### config.mk
export PLATFORM = ihp-sg13g2
export DESIGN_NAME = count_settle_filter
export DESIGN_NICKNAME = d
export VERILOG_FILES = /design/src/rtl/count_chk_pkg.sv /design/src/rtl/count_settle_filter.sv
export SDC_FILE = /design/constraint.sdc
export NUM_CORES = 1
export LEC_CHECK = 0
export CAP_MARGIN = 5
export CORE_AREA = 18 18 81 84
export CTS_BUF_LIST = sg13g2_buf_16
export CTS_CLUSTER_DIAMETER = 80
export CTS_CLUSTER_SIZE = 4
export DETAILED_ROUTE_END_ITERATION = 10
export DIE_AREA = 0 0 99 102
export DONT_BUFFER_PORTS = 1
export GPL_TIMING_DRIVEN = 1
export HOLD_SLACK_MARGIN = 0.03
export SETUP_SLACK_MARGIN = 0.15
export SLEW_MARGIN = 20
export SYNTH_ARGS = -nofsm -noshare
export SYNTH_HDL_FRONTEND = slang
export SYNTH_SLANG_ARGS = --single-unit
### constraint.sdc
create_clock -name clk_i -period 0.8 [get_ports clk_i]
set_input_delay 0.16 -clock clk_i [delete_from_list [all_inputs] [get_ports clk_i]]
set_output_delay 0.16 -clock clk_i [all_outputs]
set_load 0.02 [all_outputs]
### src/rtl/count_chk_pkg.sv
// Shared types and defaults for the counter sequence checker.
// The optional wrap tracking in the top is enabled by COUNT_CHK_WRAP_EN.
package count_chk_pkg;

    typedef enum logic {
        ACQUIRE = 1'b0,
        LOCKED  = 1'b1
    } chk_state_e;

    localparam int HIT_THRESH = 2;

    localparam int DEF_WIDTH  = 3;
    localparam int DEF_SETTLE = 2;
    localparam int DEF_ERR_W  = 8;
    localparam int DEF_WRAP_W = 8;

endpackage

### src/rtl/count_settle_filter.sv
// Two-flop synchronizer plus stability filter for the monitored counter.
// Emits a one-cycle event when a new settled value differs from cur_i.
module count_settle_filter
    import count_chk_pkg::*;
#(
    parameter int WIDTH  = DEF_WIDTH,
    parameter int SETTLE = DEF_SETTLE
) (
    input  logic             clk_i,
    input  logic             rst_i,
    input  logic [WIDTH-1:0] cnt_i,
    input  logic [WIDTH-1:0] cur_i,
    output logic             ev_o,
    output logic [WIDTH-1:0] new_o
);

    localparam int SW = (SETTLE < 1) ? 1 : $clog2(SETTLE + 1);
    localparam logic [SW-1:0] STAB_MAX = SW'(SETTLE);
    localparam logic [SW-1:0] STAB_HIT = SW'(SETTLE - 1);

    logic [WIDTH-1:0] sync1_q;
    logic [WIDTH-1:0] sync2_q;
    logic [WIDTH-1:0] cand_q, cand_d;
    logic [SW-1:0]    stab_q, stab_d;

    always_ff @(posedge clk_i or posedge rst_i) begin
        if (rst_i) begin
            sync1_q <= '0;
            sync2_q <= '0;
            cand_q  <= '0;
            stab_q  <= '0;
        end else begin
            sync1_q <= cnt_i;
            sync2_q <= sync1_q;
            cand_q  <= cand_d;
            stab_q  <= stab_d;
        end
    end

    always_comb begin
        cand_d = cand_q;
        stab_d = stab_q;
        if (sync2_q != cand_q) begin
            cand_d = sync2_q;
            stab_d = '0;
        end else if (stab_q != STAB_MAX) begin
            stab_d = stab_q + 1'b1;
        end
    end

    // Fires once: the cycle after, cur_i has caught up with cand_q.
    assign ev_o  = (cand_q != cur_i) && (sync2_q == cand_q)
                && (stab_q == STAB_HIT);
    assign new_o = cand_q;

endmodule

Yosys cells after proc, flatten, opt, wreduce, memory -nomap -nowiden
Cells that the tools add are included.
{ "op_classes": {"addsub": 1, "n_eq_ne": 5, "mux": 2, "reduce_logical": 3} }
{ "ops": {"columns": ["cell", "n"], "rows": [
  ["$ne A3 B3 Y1", 2],
  ["$mux W2", 2],
  ["$eq A3 B3 Y1", 1],
  ["$add A2 B1 Y2 const B", 1],
  ["$eq A2 B1 Y1 const B", 1],
  ["$logic_and A1 B1 Y1", 2],
  ["$ne A2 B2 Y1 const B", 1],
  ["$reduce_bool A2 Y1", 1]
]} }
{ "totals": {"reg_bits": 11, "inputBits": 8, "output_inout_bits": 4, "elab_cells": 15} }

Depth between registers and ports, before layout
Gate-level depths: netlist of the first run.
{ "logic_depth": {"ltp_word": 3, "mapped_depth": 3, "depth_no_buf": 3} }

Worst setup path after synthesis of the first run
OpenSTA, ideal clock, no wires.
{ "synth_path": {"kind": "reg-to-output", "startpoint": "register cand_q[2] (netlist: new_o[2])", "endpoint": "output port ev_o", "arrival_time_ns": 0.702, "required_ns": 0.640, "slack_ns": -0.062, "stages_incl_launch_ff": 4, "n_path_buf": 0, "path_cell_list": "dfrbpq_1 -> xnor2_1 -> nand3_1 -> nor4_2"} }
{ "synth_between": {"elab_chain_cells": 3, "elab_cells_between_ends": 4, "cone_classes": "eq/ne: 2; reduce/logical: 2"} }
{ "synth_rtl": {"columns": ["element", "line_no", "source"], "rows": [
  ["start, declared", "count_settle_filter.sv:23", "logic [WIDTH-1:0] cand_q, cand_d;"],
  ["start signal, assigned", "count_settle_filter.sv:35", "cand_q <= cand_d;"],
  ["$ne A3 B3 Y1 or $eq A3 B3 Y1 (tied branches)", "count_settle_filter.sv:52", "assign ev_o = (cand_q != cur_i) && (sync2_q == cand_q)"],
  ["$logic_and A1 B1 Y1 (*)", "count_settle_filter.sv:52", null],
  ["$logic_and A1 B1 Y1 (*)", "count_settle_filter.sv:53", "&& (stab_q == STAB_HIT);"],
  ["end, declared", "count_settle_filter.sv:13", "output logic ev_o,"]
]} }
Mark *: on every way between the ends. The rest lies on a longest branch, timed or not.

Worst setup path in the final report of the first run
{ "layout_path": {"startpoint": "register cand_q[1] (netlist: new_o[1])", "endpoint": "output port ev_o"} }
Same word-level chain as after synthesis.

==> results.ini, run 1 <==
[outcome]
outcome=finished, violations left
violations=negative setup slack

[sta]
setup_ws_ns=-0.156
setup_viol=1
min_period_ns=0.956
maxSlewViolCount=0
slew_headroom_pct=94.9
drv_fanout=0
fmax_ghz=1.05
period_share_pct=119
timing.final.hold_violations=0
worst_pin_slew_ns=0.127
rsz0062_at_grt=true
hold_slack_ns=0.0698
skew_ns=0.000493
fin_tns_setup_ns=-0.156

[route]
drc_errors=0
wl_metal4_um=0
post_drt_wl_per_cell_um=24.6
wl_metal3_um=577
via_per_inst=5.38
first_iter_violations=7
vias=210
topRoutingLayerUsed=Metal3
drt-metal2-wl_um=381
dr.pass1.iters=3
postRouteAntennaNets=0
routed_wl_um=958

[setup_path]
crit_path_start_kind=register
cpMaxStageDelayCell=dfrbpq_2
critical_path_peak_fanout=2
max_stage_delay_ns=0.18
crit_start=new_o[1]
end_kind=output pin
regToRegSetupSlack_ns=0.04
crit_chain=buf_2 > xor2_1 > nor3_1 > nor4_2 > buf_2
crit_path_end=ev_o
critPathArrivalTime_ns=0.80
cpMostUsedCell=buf_2
ff2ff_path_depth=5
regToRegEndpoint=stab_q[0]
crit_type=register to output pin
r2r_start=sync2_q[0]
crit_required_ns=0.64

[die]
die_w_um=99
start_util_pct=18.2
die_height_um=102
row_count=17
n_tap_cell=0
core_area_mm2=0.00401
io_pins=12
die_area_mm2=0.0101

[global_route]
first_global_vias=264
grt_pass1_wl_mm=1.50
antenna_found_initial=0
grtUsageTotal_pct=1.61
grt_max_degree=9
gr-total-overflow=0

[placement]
dp_worst_setup_slack_ns=-0.0502
place_congestion=0.478
portBuffers=0

[yosys]
yosysSeqAreaShare_pct=73.9
syn-mean-instance-area_um2=26.0
yosys.area_share.xor_xnor_pct=13.9
ys.flop_type=dfrbpq_1
synth_cell_types=9
yosys.cell_count.top_type=dfrbpq_1
synth_comb_area_leader=XOR/XNOR gates
synthTopCellsByCount=dfrbpq_1 (11), xnor2_1 (4), buf_1 (3), xor2_1 (3)
synthCells=28
synthMuxAreaShare_pct=0
syn_nets=36
synth.cell_area_um2=729
yosys.area.top_type=dfrbpq_1
synthTopCellsByArea=dfrbpq_1 (74%), xnor2_1 (8.0%), xor2_1 (6.0%)
yosys.area_share.simple_pct=7.71
synth_compound_area_share_pct=0
post-synth-top-area-fraction_pct=73.9
yosysWarnings=1
synth-seq-cells=11

[clock_tree]
htreeDepth=1
cts_buffer_depth=2
cts_buffers=3
clk_pin_slew_ns=0.02
cts_tree=built
root_buffer=buf_16
clk_latency_ns=0.12
clock_sinks=11

[power]
ir_drop_v=0.00850
leakagePower_nw=195
power.density_mw_per_mm2=1570

[flow_run]
drv_cap=0

[min_path]
min_path_type=input port to register

[final_layout]
diodes=0
nNetsFinal=48
fillers=279
synthToLayoutAreaGrowth_pct=34.8
final_util_pct=24.5
drive_gt1_share_pct=46.2

==> timing repair <==
| action | CTS | global route |
|---|---|---|
| setup buffers | 0 | 1 |
| gates cloned | 0 | 0 |
| hold buffers | 0 | 0 |
| pin swaps | 4 | 2 |
| endpoints found under the setup margin | 6 | 6 |
| gates resized for setup | 4 | 6 |
==> registers in the layout (all words and copies together) (netlist names) <==
register / flops
new_o: 3
stab_q: 2
sync1_q: 3
sync2_q: 3
==> worst min path at each step <==
stage,start,end,slack (ns),cells after the start
finish,cnt_i[1],sync1_q[1],0.07,0
global route,cnt_i[1],sync1_q[1],0.06,0
CTS,cnt_i[1],sync1_q[1],0.06,0
detailed placement,sync1_q[2],sync2_q[2],0.19,0
global placement,sync1_q[0],sync2_q[0],0.19,0
floorplan,sync1_q[0],sync2_q[0],0.18,0
==> logic make-up (layout without fill, tap and decap cells) <==
| logic type | Yosys count | after routing |
|---|---|---|
| flops | 11 | 11 |
| xor+xnor | 7 | 7 |
| simple gates | 5 | 5 |
| buf+inv | 5 | 16 |
==> worst max-delay path: cells and delay by family (launching register included) <==
family | cells | cell delay [ns]
xor+xnor | 1 | 0.10
simple gates | 2 | 0.18
buf+inv | 2 | 0.22
flops | 1 | 0.18
==> layer usage <==
metal	vias up	track usage [%]
Metal5	-	0
Metal4	0	0
Metal3	0	3.46
Metal2	93	2.87
Metal1	117	-
==> final cells by class <==
| type | count | area, µm² | area share (%) |
|---|---|---|---|
| flip-flops and latches | 11 | 546 | 55.5 |
| multi-input cells | 12 | 169 | 17.2 |
| clock inverters | 1 | 5.44 | 0.554 |
| repair buffers | 10 | 116 | 11.8 |
| inverters | 2 | 10.9 | 1.11 |
| clock buffers | 3 | 136 | 13.8 |
==> layout by cell type, fill, tap and decap left out <==
master / Yosys / final
nor2_2: 0 / 1
buf_2: 0 / 6
nor4_2: 1 / 1
buf_16: 0 / 3
xor2_1: 3 / 3
nand3_1: 1 / 1
inv_1: 2 / 3
dfrbpq_1: 11 / 7
nor3_1: 2 / 1
xnor2_1: 4 / 4
buf_8: 0 / 2
nor3_2: 0 / 1
dfrbpq_2: 0 / 4
buf_1: 3 / 2
==> stage by stage <==
| stage | std cells | total power [mW] | instance area [µm²] |
|---|---|---|---|
| 3_3_place_gp | 34 | 0.823 | 784 |
| 6_report | 39 | 1.54 | 983 |
| 5_1_grt | 39 | 1.59 | 983 |
| 3_5_place_dp | 34 | 0.825 | 784 |
| 4_1_cts | 38 | 1.55 | 938 |
| 2_1_floorplan | 28 | 0.810 | 735 |
==> power by group <==
part / total [mW] / internal, mW / switching (mW)
clock: 0.707 / 0.549 / 0.158
sequential: 0.773 / 0.764 / 0.00934
combinational: 0.0622 / 0.0331 / 0.0291
Note: power is estimated with default switching activity, not from simulation.
==> run 2, diff against run 1 <==
--- a/config.mk
+++ b/config.mk
@@ -16,6 +16,7 @@
 export GPL_TIMING_DRIVEN = 1
 export HOLD_SLACK_MARGIN = 0.03
 export SETUP_SLACK_MARGIN = 0.15
+export SKIP_LAST_GASP = 1
 export SLEW_MARGIN = 20
 export SYNTH_ARGS = -nofsm -noshare
 export SYNTH_HDL_FRONTEND = slang
==> run 2 against run 1 <==
First-iteration DRC count unchanged. Cell count unchanged. The flow still finishes with violations (negative setup slack). Critical path type unchanged. Total power about the same.
==> results.ini, run 2 (synthesized netlist as in run 1, its figures left out) <==
[sta]
rsz0062_at_grt=true
drv_fanout=0  ; unchanged
timing.final.hold_violations=0  ; unchanged
maxSlewViolCount=0  ; unchanged
hold_slack_ns=0.0698  ; +0.000000300 ns
slew_headroom_pct=94.9  ; unchanged
period_share_pct=119  ; about the same
fmax_ghz=1.05  ; about the same
setup_viol=1  ; unchanged
skew_ns=0.000492  ; -0.000000499 ns
setup_ws_ns=-0.156  ; +0.0000420 ns
worst_pin_slew_ns=0.127  ; unchanged
min_period_ns=0.956  ; -0.0000420 ns

[clock_tree]
htreeDepth=1  ; unchanged
cts_buffers=3  ; unchanged
cts_buffer_depth=2  ; unchanged
cts_tree=built
clock_sinks=11  ; unchanged
clk_pin_slew_ns=0.02  ; about the same
root_buffer=buf_16
clk_latency_ns=0.12  ; about the same
cts_hold_repair.buffers=0  ; unchanged

[flow_run]
drv_cap=0  ; unchanged

[route]
dr.pass1.iters=3  ; unchanged
via_per_inst=5.49  ; +1.9%
post_drt_wl_per_cell_um=24.7  ; +0.52%
vias=214  ; +1.9%
postRouteAntennaNets=0  ; unchanged
first_iter_violations=7  ; unchanged
routed_wl_um=963  ; +0.52%
drc_errors=0  ; unchanged

[setup_path]
max_stage_delay_ns=0.18  ; about the same
critical_path_peak_fanout=2  ; unchanged
crit_type=register to output pin
cpMaxStageDelayCell=dfrbpq_2
crit_required_ns=0.64  ; about the same
critPathArrivalTime_ns=0.80  ; about the same
end_kind=output pin
crit_chain=buf_2 > xor2_1 > nor3_1 > nor4_2 > buf_2
crit_path_start_kind=register
cpMostUsedCell=buf_2

[final_layout]
drive_gt1_share_pct=43.6  ; -2.6 points
layout_common_cells=dfrbpq_1 (7), buf_2 (6), xnor2_1 (4), dfrbpq_2 (4)
nNetsFinal=48  ; unchanged
final_util_pct=24.4  ; -0.090 points
synthToLayoutAreaGrowth_pct=34.3
final_common_cell=dfrbpq_1
fillers=279  ; unchanged
diodes=0  ; unchanged

[die]
start_util_pct=18.2  ; unchanged
n_tap_cell=0  ; unchanged
row_count=17  ; unchanged
io_pins=12  ; unchanged
core_area_mm2=0.00401  ; unchanged
die_area_mm2=0.0101  ; unchanged
die_w_um=99  ; unchanged
die_height_um=102  ; unchanged

[power]
total_power_mw=1.54  ; about the same
ir_drop_v=0.00850  ; about the same
leakagePower_nw=196  ; +0.17%
power.density_mw_per_mm2=1570  ; +0.32%

[global_route]
grtUsageTotal_pct=1.61  ; unchanged
grt_pass1_wl_mm=1.50  ; unchanged
grt_max_degree=9  ; unchanged
grt_most_used_layer=Metal3
first_global_vias=264  ; unchanged
antenna_found_initial=0  ; unchanged
gr-total-overflow=0  ; unchanged
use_metal4_pct=0  ; unchanged
metal2_usage_pct=2.87  ; unchanged
metal3_usage_pct=3.46  ; unchanged

[placement]
portBuffers=0  ; unchanged
place_congestion=0.478  ; unchanged

[outcome]
violations=negative setup slack
outcome=finished, violations left

[min_path]
min_path_type=input port to register

==> run 2: worst max-delay path: cells and delay by family (launching register included) <==
family,cells,cell delay [ns]
xor+xnor,1,0.10
buf+inv,2,0.22
flops,1,0.18
simple gates,2,0.18
==> run 2: report_power, final <==
group / switching [mW] / total [mW] / internal [mW]
clock network: 0.158 / 0.707 / 0.549
logic: 0.0284 / 0.0614 / 0.0330
registers: 0.00932 / 0.773 / 0.764
total: 0.196 / 1.54 / 1.35
==> run 2: timing repair <==
| action | in CTS | in global routing |
|---|---|---|
| resized for setup | 4 | 5 |
| endpoints found under the setup margin | 6 | 6 |
| pin swaps | 4 | 2 |
| setup buffers | 0 | 1 |
==> run 2: path summary, 6_finish.rpt <==
check	depth (start not counted)	slack (ns)	endpoint	from
max	5	-0.16	ev_o	new_o[1]
min	0	0.07	sync1_q[1]	cnt_i[1]
max reg2reg	5	0.03	stab_q[1]	sync2_q[0]
min reg2reg	0	0.19	sync2_q[1]	sync1_q[1]
max in group asynchronous	2	0.38	new_o[2]	rst_i
min in group asynchronous	1	0.23	sync1_q[1]	rst_i
==> run 2: per-layer routing <==
metal | vias to the layer above | wire (µm)
Metal3 | 0 | 579
Metal2 | 98 | 383
Metal5 | - | 0
Metal1 | 116 | -
Metal4 | 0 | 0
==> run 2: cell type report <==
class,instances,area (µm²),share of cell area [%]
clock buffer,3,136,13.9
clock inverter,1,5.44,0.556
timing repair buffer,10,116,11.9
multi-input combinational,12,165,16.9
sequential,11,546,55.7
inverter,2,10.9,1.11
==> run 2: stage by stage <==
| stage | cell area (µm²) | setup slack [ns] | TNS [ns] | cells |
|---|---|---|---|---|
| 2_1_floorplan | 735 | -0.0589 | -0.0589 | 28 |
| 3_3_place_gp | 784 | -0.0412 | -0.0412 | 34 |
| 3_5_place_dp | 784 | -0.0502 | -0.0502 | 34 |
| 4_1_cts | 938 | -0.156 | -0.156 | 38 |
| 5_1_grt | 980 | -0.236 | -0.343 | 39 |
| 6_report | 980 | -0.156 | -0.156 | 39 |
==> run 3, diff against run 2 <==
--- a/config.mk
+++ b/config.mk
@@ -5,6 +5,7 @@
 export SDC_FILE = /design/constraint.sdc
 export NUM_CORES = 1
 export LEC_CHECK = 0
+export ABC_AREA = 1
 export CAP_MARGIN = 5
 export CORE_AREA = 18 18 81 84
 export CTS_BUF_LIST = sg13g2_buf_16
==> constraint.sdc (replaced) <==
create_clock -name clk_i -period 0.8 [get_ports clk_i]
set_input_delay 0.16 -clock clk_i [delete_from_list [all_inputs] [get_ports clk_i]]
set_output_delay 0.16 -clock clk_i [all_outputs]
set_load 0.01 [all_outputs]
==> run 3 against run 2 <==
The flow still finishes with violations (negative setup slack). Final area fell by 4.6%. Area after synthesis rose by 2.2%. Fmax rose by 13%. Sequential share of layout area rose by 2.7 points. Register-to-register slack got worse by 0.04 ns. Critical path depth fell by 1. Total power fell by 0.29%. Global-route usage rose by 0.094 points. Clock-buffer cell count did not move. Synthesized cell count rose by 14%. Sequential power barely moved. Via count fell by 5.6%. Critical path type unchanged. Critical endpoint unchanged.
==> results.ini, run 3 <==
[outcome]
outcome=finished, violations left
violations=negative setup slack

[global_route]
first_global_vias=228  ; -14%
grt_max_degree=9  ; unchanged
antenna_found_initial=0  ; unchanged
metal2_usage_pct=3.06  ; +0.19 points
metal3_usage_pct=3.64  ; +0.19 points
grt_pass1_wl_mm=1.57  ; +4.8%
use_metal4_pct=0  ; unchanged
gr-total-overflow=0  ; unchanged
grt_most_used_layer=Metal3
grtUsageTotal_pct=1.70  ; +0.094 points

[placement]
placed_area_um2=757  ; -3.5%
dp_worst_setup_slack_ns=0.0513  ; +0.102 ns
place_congestion=0.475  ; -0.69%
portBuffers=0  ; unchanged

[sta]
setup_ws_ns=-0.0448  ; +0.111 ns
min_period_ns=0.845  ; -0.111 ns
drv_fanout=0  ; unchanged
period_share_pct=106  ; -14 points
rsz0062_at_grt=true
hold_slack_ns=0.0698  ; -0.00000260 ns
slew_headroom_pct=95.6  ; +0.63 points
setup_viol=2  ; +1
maxSlewViolCount=0  ; unchanged
worst_pin_slew_ns=0.112  ; -0.0157 ns
fmax_ghz=1.18  ; +13%
timing.final.hold_violations=0  ; unchanged
skew_ns=0.00130  ; +0.000810 ns

[clock_tree]
clk_pin_slew_ns=0.02  ; about the same
htreeDepth=1  ; unchanged
clk_latency_ns=0.12  ; about the same
root_buffer=buf_16
cts_tree=built
cts_hold_repair.buffers=0  ; unchanged
cts_buffers=3  ; unchanged
clock_sinks=11  ; unchanged
cts_buffer_depth=2  ; unchanged

[setup_path]
crit_type=register to output pin
critical_path_peak_fanout=3  ; +1
crit_path_start_kind=register
critPathArrivalTime_ns=0.68  ; -0.12 ns
ff2ff_path_depth=6  ; +1
crit_required_ns=0.64  ; about the same
end_kind=output pin
regToRegSetupSlack_ns=-0.01  ; -0.04 ns
crit_path_end=ev_o
r2r_start=new_o[0]
regToRegEndpoint=stab_q[1]
crit_start=new_o[0]

[yosys]
synthMuxAreaShare_pct=0  ; unchanged
yosys.area_share.xor_xnor_pct=11.7  ; -2.3 points
synthCells=32  ; +14%
synth_compound_area_share_pct=0  ; unchanged
yosys.area.top_type=dfrbpq_1
yosysSeqAreaShare_pct=72.3  ; -1.6 points
synthTopCellsByCount=dfrbpq_1 (11), xnor2_1 (6), buf_1 (3), nand2_1 (3)
yosysWarnings=1  ; unchanged
syn-mean-instance-area_um2=23.3  ; -11%
synth.cell_area_um2=746  ; +2.2%
synthTopCellsByArea=dfrbpq_1 (72%), xnor2_1 (12%), buf_1 (2.9%)
synth_cell_types=10  ; +1
synth_comb_area_leader=XOR/XNOR gates
syn_nets=40  ; +11%
synth-seq-cells=11  ; unchanged
post-synth-top-area-fraction_pct=72.3  ; -1.6 points
yosys.area_share.simple_pct=11.7  ; +4.0 points
ys.flop_type=dfrbpq_1
yosys.cell_count.top_type=dfrbpq_1

[route]
post_drt_wl_per_cell_um=25.2  ; +2.1%
drt-metal2-wl_um=426  ; +11%
dr.pass1.iters=2  ; -1
wl_metal4_um=0  ; unchanged
routed_wl_um=983  ; +2.1%
vias=202  ; -5.6%
drc_errors=0  ; unchanged
postRouteAntennaNets=0  ; unchanged
first_iter_violations=15  ; +8
wl_metal3_um=556  ; -4.0%
via_per_inst=5.18  ; -5.6%

[die]
die_area_mm2=0.0101  ; unchanged
core_area_mm2=0.00401  ; unchanged
die_height_um=102  ; unchanged
start_util_pct=18.6  ; +0.41 points
row_count=17  ; unchanged
die_w_um=99  ; unchanged
n_tap_cell=0  ; unchanged
io_pins=12  ; unchanged

[power]
leakagePower_nw=197  ; +0.83%
power.density_mw_per_mm2=1650  ; +4.5%
ir_drop_v=0.00256  ; -70%

[flow_run]
drv_cap=0  ; unchanged

[final_layout]
synthToLayoutAreaGrowth_pct=25.3
layout_common_cells=dfrbpq_1 (7), xnor2_1 (6), dfrbpq_2 (4), buf_1 (4)
final_common_cell=dfrbpq_1
diodes=0  ; unchanged
finish.instance_area_um2=934  ; -4.6%
nNetsFinal=48  ; unchanged
drive_gt1_share_pct=38.5  ; -5.1 points

[min_path]
hold_start=cnt_i[2]
min_path_type=input port to register

## run 3: changes by cell type after synthesis, moves of 2 or more
cell and delta:
nand2_1 +3, nor3_1 -2, xnor2_1 +2, xor2_1 -3
## run 3: worst min-delay path by stage
| stage | end | slack, ns | cells after the start |
|---|---|---|---|
| global placement | sync2_q[2] | 0.19 | 0 |
| detailed placement | sync2_q[2] | 0.19 | 0 |
| finish | sync1_q[2] | 0.07 | 0 |
| floorplan | sync2_q[0] | 0.18 | 0 |
| global route | sync1_q[0] | 0.06 | 0 |
| CTS | sync1_q[2] | 0.06 | 0 |
## run 3: power breakdown
part / switching, mW / internal (mW) / total (mW)
clock: 0.163 / 0.549 / 0.712
combinational: 0.0250 / 0.0267 / 0.0517
sequential: 0.0100 / 0.764 / 0.774
## run 3: critical path, stage by stage, from the launching register on
cell	delay (ns)
dfrbpq_2	0.21
xnor2_1	0.09
nor2b_2	0.13
nand2_2	0.06
nor2b_2	0.07
## run 3: timing repair
| item | CTS | global route |
|---|---|---|
| pin swaps | 0 | 1 |
| endpoints found under the setup margin | 3 | 3 |
| setup buffers | 2 | 1 |
| resized for setup | 0 | 5 |
| endpoints found under the hold margin | 0 | 0 |
## run 3: metrics by stage
step                instances  setup TNS [ns]  power (mW)  utilization (%)
finish                     39         -0.0568        1.54             23.3
global route               39          -0.218        1.58             23.3
CTS                        38         -0.0672        1.54             22.8
detailed placement         32               0       0.821             18.9
global placement           32               0       0.819             18.9
floorplan                  32               0       0.812                -
## run 3: cell type report
type	instances	area (µm²)
clock buffers	3	136
repair buffers	6	47.2
fillers	283	3080
clock inverters	1	5.44
inverters	2	10.9
multi-input cells	16	189
flip-flops and latches	11	546
## run 3: kinds of logic (layout without fill, tap and decap cells)
kind of cell,after synthesis,after routing
simple gates,10,10
xor+xnor,6,6
buf+inv,5,12
flops,11,11
## run 3: per-layer routing
layer / vias up / share of wire, %
Metal5: - / 0
Metal1: 119 / -
Metal3: 0 / 57
Metal4: 0 / 0
Metal2: 83 / 43
